[src/rtl/alu_seq_multiplier_if.sv]
// Handshake and data bundle between the execute stage and the sequential multiplier.
// The master side requests a multiply; the slave side (the multiplier) answers with the product.
interface alu_seq_multiplier_if #(
   parameter int WIDTH = 32
);
   logic                 start;
   logic [WIDTH-1:0]     multiplicand;
   logic [WIDTH-1:0]     multiplier;
   logic                 busy;
   logic                 done;
   logic [2*WIDTH-1:0]   product;
   logic                 overflow;

   modport master (
      output start, multiplicand, multiplier,
      input  busy, done, product, overflow
   );

   modport slave (
      input  start, multiplicand, multiplier,
      output busy, done, product, overflow
   );
endinterface

[src/rtl/alu_seq_multiplier.sv]
// Sequential unsigned shift-add multiplier for the ALU MULT operation.
// One conditional add-and-shift per clock; WIDTH iterations give a 2*WIDTH product,
// followed by a single-cycle done pulse and an unsigned overflow flag.
module alu_seq_multiplier #(
   parameter int WIDTH = 32
) (
   input  logic                 clk,
   input  logic                 reset,
   alu_seq_multiplier_if.slave  bus
);

   localparam int CW = $clog2(WIDTH + 1);

   typedef enum logic [1:0] {
      IDLE = 2'd0,
      RUN  = 2'd1,
      DONE = 2'd2
   } state_t;

   state_t               state_q, state_d;
   logic [WIDTH-1:0]     mcand_q, mcand_d;
   logic [2*WIDTH:0]     acc_q, acc_d;
   logic [CW-1:0]        count_q, count_d;
   logic                 busy_q, busy_d;
   logic                 done_q, done_d;
   logic [2*WIDTH-1:0]   product_q, product_d;
   logic                 overflow_q, overflow_d;

   logic [WIDTH:0]       upper_sum;
   logic [2*WIDTH:0]     acc_step;

   // One iteration: conditionally add the multiplicand into the upper field (carry kept in the
   // extra top bit), then shift the whole accumulator right so the carry lands in the product.
   always_comb begin
      upper_sum = acc_q[2*WIDTH:WIDTH];
      if (acc_q[0]) begin
         upper_sum = acc_q[2*WIDTH:WIDTH] + {1'b0, mcand_q};
      end
      acc_step = {1'b0, upper_sum, acc_q[WIDTH-1:1]};
   end

   // Next-state and next-output logic; every output is taken from a flop so nothing
   // combinational reaches the ports.
   always_comb begin
      state_d    = state_q;
      mcand_d    = mcand_q;
      acc_d      = acc_q;
      count_d    = count_q;
      busy_d     = busy_q;
      done_d     = 1'b0;
      product_d  = product_q;
      overflow_d = overflow_q;

      case (state_q)
         IDLE: begin
            if (bus.start) begin
               mcand_d = bus.multiplicand;
               acc_d   = {1'b0, {WIDTH{1'b0}}, bus.multiplier};
               count_d = '0;
               busy_d  = 1'b1;
               state_d = RUN;
            end
         end
         RUN: begin
            acc_d      = acc_step;
            count_d    = count_q + CW'(1);
            product_d  = acc_step[2*WIDTH-1:0];
            overflow_d = |acc_step[2*WIDTH-1:WIDTH];
            if (count_q == CW'(WIDTH - 1)) begin
               busy_d  = 1'b0;
               done_d  = 1'b1;
               state_d = DONE;
            end
         end
         DONE: begin
            state_d = IDLE;
         end
         default: begin
            busy_d  = 1'b0;
            state_d = IDLE;
         end
      endcase
   end

   // State register; a synchronous reset aborts any multiply in flight and clears the result.
   always_ff @(posedge clk) begin
      if (reset) begin
         state_q    <= IDLE;
         mcand_q    <= '0;
         acc_q      <= '0;
         count_q    <= '0;
         busy_q     <= 1'b0;
         done_q     <= 1'b0;
         product_q  <= '0;
         overflow_q <= 1'b0;
      end else begin
         state_q    <= state_d;
         mcand_q    <= mcand_d;
         acc_q      <= acc_d;
         count_q    <= count_d;
         busy_q     <= busy_d;
         done_q     <= done_d;
         product_q  <= product_d;
         overflow_q <= overflow_d;
      end
   end

   assign bus.busy     = busy_q;
   assign bus.done     = done_q;
   assign bus.product  = product_q;
   assign bus.overflow = overflow_q;

endmodule
[src/flat_wrapper.sv]
// flat-port wrapper written by rule: the top's interface ports become plain ports
module alu_seq_multiplier_flat 
#(
   parameter int WIDTH = 32
)
  (clk, reset, bus_start, bus_multiplicand, bus_multiplier, bus_busy, bus_done, bus_product, bus_overflow);
  alu_seq_multiplier_if #(.WIDTH(WIDTH)) bus_i ();
  input  logic clk;
  input  logic reset;
  input wire logic [$bits(bus_i.start)-1:0] bus_start;
  input wire logic [$bits(bus_i.multiplicand)-1:0] bus_multiplicand;
  input wire logic [$bits(bus_i.multiplier)-1:0] bus_multiplier;
  output wire logic [$bits(bus_i.busy)-1:0] bus_busy;
  output wire logic [$bits(bus_i.done)-1:0] bus_done;
  output wire logic [$bits(bus_i.product)-1:0] bus_product;
  output wire logic [$bits(bus_i.overflow)-1:0] bus_overflow;
  assign bus_i.start = bus_start;
  assign bus_i.multiplicand = bus_multiplicand;
  assign bus_i.multiplier = bus_multiplier;
  assign bus_busy = bus_i.busy;
  assign bus_done = bus_i.done;
  assign bus_product = bus_i.product;
  assign bus_overflow = bus_i.overflow;
  alu_seq_multiplier #(.WIDTH(WIDTH)) u_core (.clk(clk), .reset(reset), .bus(bus_i));
endmodule
[config.mk]
export PLATFORM = asap7
export DESIGN_NAME = alu_seq_multiplier_flat
export DESIGN_NICKNAME = d
export VERILOG_FILES = /design/src/rtl/alu_seq_multiplier_if.sv /design/src/rtl/alu_seq_multiplier.sv /design/src/flat_wrapper.sv
export SDC_FILE = /design/constraint.sdc
export NUM_CORES = 1
export LEC_CHECK = 0
export BUFFER_PORTS_ARGS = -buffer_cell BUFx2_ASAP7_75t_R
export CORE_ASPECT_RATIO = 1.4
export CORE_UTILIZATION = 50
export CORNER = BC
export DETAILED_ROUTE_END_ITERATION = 8
export GPL_ROUTABILITY_DRIVEN = 1
export PLACE_DENSITY = 0.72
export SYNTH_ARGS = -nofsm -noshare
export SYNTH_HDL_FRONTEND = slang
export SYNTH_SLANG_ARGS = --single-unit
[constraint.sdc]
# times in ps, capacitances in fF
create_clock -name clk -period 360 [get_ports clk]
set_clock_uncertainty 20 [all_clocks]
set_input_delay 54 -clock clk [delete_from_list [all_inputs] [get_ports clk]]
set_output_delay 54 -clock clk [all_outputs]
set_load 5 [all_outputs]
==> out/metrics.cfg <==
[routing]
antenna_left = 0
drt_first_pass_iters = 4
drc = 0
avgRoutedWirePerCell_um = 2.13
via_count = 12629
viasPerCell = 7.36
drt-total-wl_um = 3660
drt_iter0_drc = 345

[power]
finalPower_mw = 1.92
ir_worst_vdd_v = 0.00473
combinationalPowerShare_pct = 22.0
p_seq_share_pct = 42.4
pwr-share-clk_pct = 35.6
power_switching_share_pct = 30.7
powerDensity_mw_per_mm2 = 10200
power.leakage_nw = 123
internal_power_mw = 1.33
switchingPower_mw = 0.590

[cells_and_area]
area_delta_synth_final_pct = 16.3
drive_above_1_share_pct = 39.8
antennaDiodeCount = 0
num-fill-cells = 1652
final_nets = 1616

[sta]
relSlewSlack_pct = 45.5
tightestPinTransition_ps = 174
setup_viol = 1
drv_slew = 0
fin_crit_sh_pct = 101
rsz0062_at_grt = true
hold_viol = 0
setup_ws_ps = -3.28
hold_ws_ps = 3.36
fin_crit_ps = 363
max_freq_mhz = 2750

[flow_run]
drv_cap = 0

[setup_path]
crit_path_start_kind = register
required_ps = 398
cp_num_cells = 13
slowest_stage = DFFHQNx1
crit_buf_inv = 1
crit_chain = NOR2x1 -> FAx1 -> BUFx3 -> OAI21x1 -> AO211x2 -> AND4x1 -> OR5x1 -> AND4x2 -> OR4x1 -> OR5x1 -> OR5x1 -> OR5x1 -> OA31x2
ff2ff_setup_slack_ps = -3
crit_arrival_ps = 402
crit_family = simple AND/OR/NAND/NOR gates
crit_end = u_core.bus.overflow
r2r-end = u_core.bus.overflow
worstPathMaxFanout = 5
max_stage_delay_ps = 41
cpMostUsedCell = OR5x1
crit_path_start = u_core.mcand_q[0]
rr_startpoint = u_core.mcand_q[0]
worstSetupPathType = reg2reg
rr_worst_depth = 13
end_kind = register

[hold_path]
min_path_type = in2reg
hp-start = bus_multiplier[4]

[cts]
cts.sinks = 171
clkTransAtPathRegs_ps = 15
clk_path_buf_depth = 2
cts_max_level = 4
cts_tree = done
clock_latency_ps = 70
root_buffer = BUFx4
numCtsBuffers = 17

[die]
dieArea_sq_um = 401
chipHeight_um = 23.3
initial_core_util_pct = 50.7
rows = 78
core-area_sq_um = 320
io_pins = 134
die_w_um = 17.2

[yosys]
ys_seq_area_share_pct = 30.8
syn_nets = 1393
yosys_warnings = 1
async_reset_ff_share_pct = 0
ys_types = 43
synth_cells = 1325
ys_ff_latch = 171
ys.flop_type = DFFHQNx1
syn_area_sq_um = 162
synth.avg_cell_area_sq_um = 0.122

[run_status]
violations = setup timing
status = finished, violations left

[global_routing]
grt_overflow_total = 0
track_usage_pct = 11.1
grt_pass1_vias = 11916
grt_max_degree = 100
grt_pass1_wl_um = 5780

[placement]
portBuffers = 133
hpwl_um = 2660
place_congestion = 0.606

-- metrics by stage --
stage | std cells | TNS, ps | utilization (%) | area, sq um | setup slack [ps]
floorplan | 1325 | 0 | - | 162 | 1.11
global placement | 1577 | 0 | 54.6 | 174 | 5.81
detailed placement | 1577 | 0 | 54.6 | 174 | 2.53
CTS | 1703 | 0 | 58.6 | 187 | 1.21
global route | 1717 | -7.82 | 58.9 | 188 | -7.82
finish | 1717 | -3.28 | 58.9 | 188 | -3.28
-- per-layer routing --
layer  wire length (um)  track usage (%)  vias up
M1                    -                -     4995
M7                    0                0        -
M5                   96             2.84        0
M2                 1310             22.6     6877
M4                  327             3.67       98
M3                 1930             24.3      659
M6                    0                0        0
-- area by class of cell --
class | instances | area, sq um | area share, %
Timing Repair Buffer | 311 | 23.9 | 12.7
Clock buffer | 21 | 4.34 | 2.31
Multi-Input combinational cell | 925 | 98.6 | 52.4
Sequential cell | 171 | 49.9 | 26.5
Clock inverter | 11 | 1.60 | 0.852
Inverter | 122 | 5.35 | 2.84
Tap cell | 156 | 4.55 | 2.42
-- state kept, by name (all words and copies together) (netlist names) --
| signal | cells |
|---|---|
| u_core.acc_q | 64 |
| u_core.bus.overflow | 1 |
| u_core.count_q | 6 |
| u_core.bus.product | 64 |
| u_core.state_q | 2 |
| u_core.bus.busy | 1 |
| u_core.mcand_q | 32 |
| u_core.bus.done | 1 |
-- cells by family (layout without fill, tap and decap cells) --
| family | after synthesis | after routing | share of synthesized area [%] |
|---|---|---|---|
| AO/OA/AOI/OAI | 416 | 416 | 29.2 |
| XOR/XNOR | 44 | 44 | 4.37 |
| adder cells (fa/ha/maj) | 18 | 18 | 1.50 |
| buffers and inverters | 229 | 465 | 8.35 |
| flip-flops | 171 | 171 | 30.8 |
| AND/OR/NAND/NOR | 447 | 447 | 25.8 |
-- power by group through the flow --
| stage | Sequential [mW] | Clock (mW) | Combinational, mW |
|---|---|---|---|
| final | 0.813 | 0.683 | 0.422 |
| after global routing | 0.815 | 0.712 | 0.439 |
| after CTS | 0.813 | 0.690 | 0.417 |
| after detailed placement | 0.835 | 0 | 0.394 |
| after global placement | 0.835 | 0 | 0.392 |
| after floorplan | 0.820 | 0 | 0.339 |
-- worst min-delay path, delay by kind of cell --
family / cells / cell delay, ps
buffers and inverters: 2 / 23
AOI/OAI and AO/OA: 2 / 17
and+or+nand+nor: 1 / 7
-- how the worst min path moves through the flow --
| stage | slack, ps | endpoint | cells past startpoint |
|---|---|---|---|
| final | 3 | u_core.acc_q[4] | 5 |
| after global placement | 16 | u_core.bus.product[26] | 1 |
| after CTS | 0.004 | u_core.acc_q[8] | 5 |
| after detailed placement | 16 | u_core.bus.product[30] | 1 |
| after global routing | 0.04 | u_core.acc_q[12] | 5 |
| after floorplan | 15 | u_core.bus.product[0] | 1 |
-- synth_stat cells (5+ instances only) --
cell type / instances / share of area [%]
AND2x2: 42 / 2.3
AND3x1: 24 / 1.3
AND4x1: 30 / 1.9
AND5x1: 5 / 0.36
AO211x2: 6 / 0.86
AO21x1: 111 / 6.0
AO221x1: 13 / 1.2
AOI211x1: 15 / 1.6
AOI21x1: 94 / 6.8
BUFx2: 99 / 4.5
DFFHQNx1: 171 / 31
INVx1: 122 / 3.3
MAJx2: 17 / 1.4
NAND2x1: 116 / 6.3
NAND3x1: 16 / 1.6
NOR2x1: 112 / 6.1
OA211x2: 52 / 3.7
OA21x2: 78 / 4.9
OAI21x1: 23 / 1.7
OR2x2: 26 / 1.4
OR3x1: 42 / 2.3
OR4x1: 15 / 0.95
OR5x1: 12 / 0.86
XNOR2x2: 13 / 1.3
XOR2x2: 30 / 3.0
-- placed cells by master, fill, tap and decap left out, types with 42 or more instances in the layout --
master    instances
AO21x1          111
DFFHQNx1        171
NOR2x1          112
BUFx3            66
AND2x2           42
NAND2x1         114
BUFx2           242
OA21x2           78
INVx1           121
OR3x1            42
OA211x2          52
AOI21x1          94
-- repair_timing --
action                                  4_1_cts  5_1_grt
hold buffers                                 94       14
endpoints found under the setup margin        0        1
endpoints found under the hold margin        64       14
resized for setup                             0        1
setup buffers                                 0        0
Note: power is estimated with default switching activity, not from simulation.
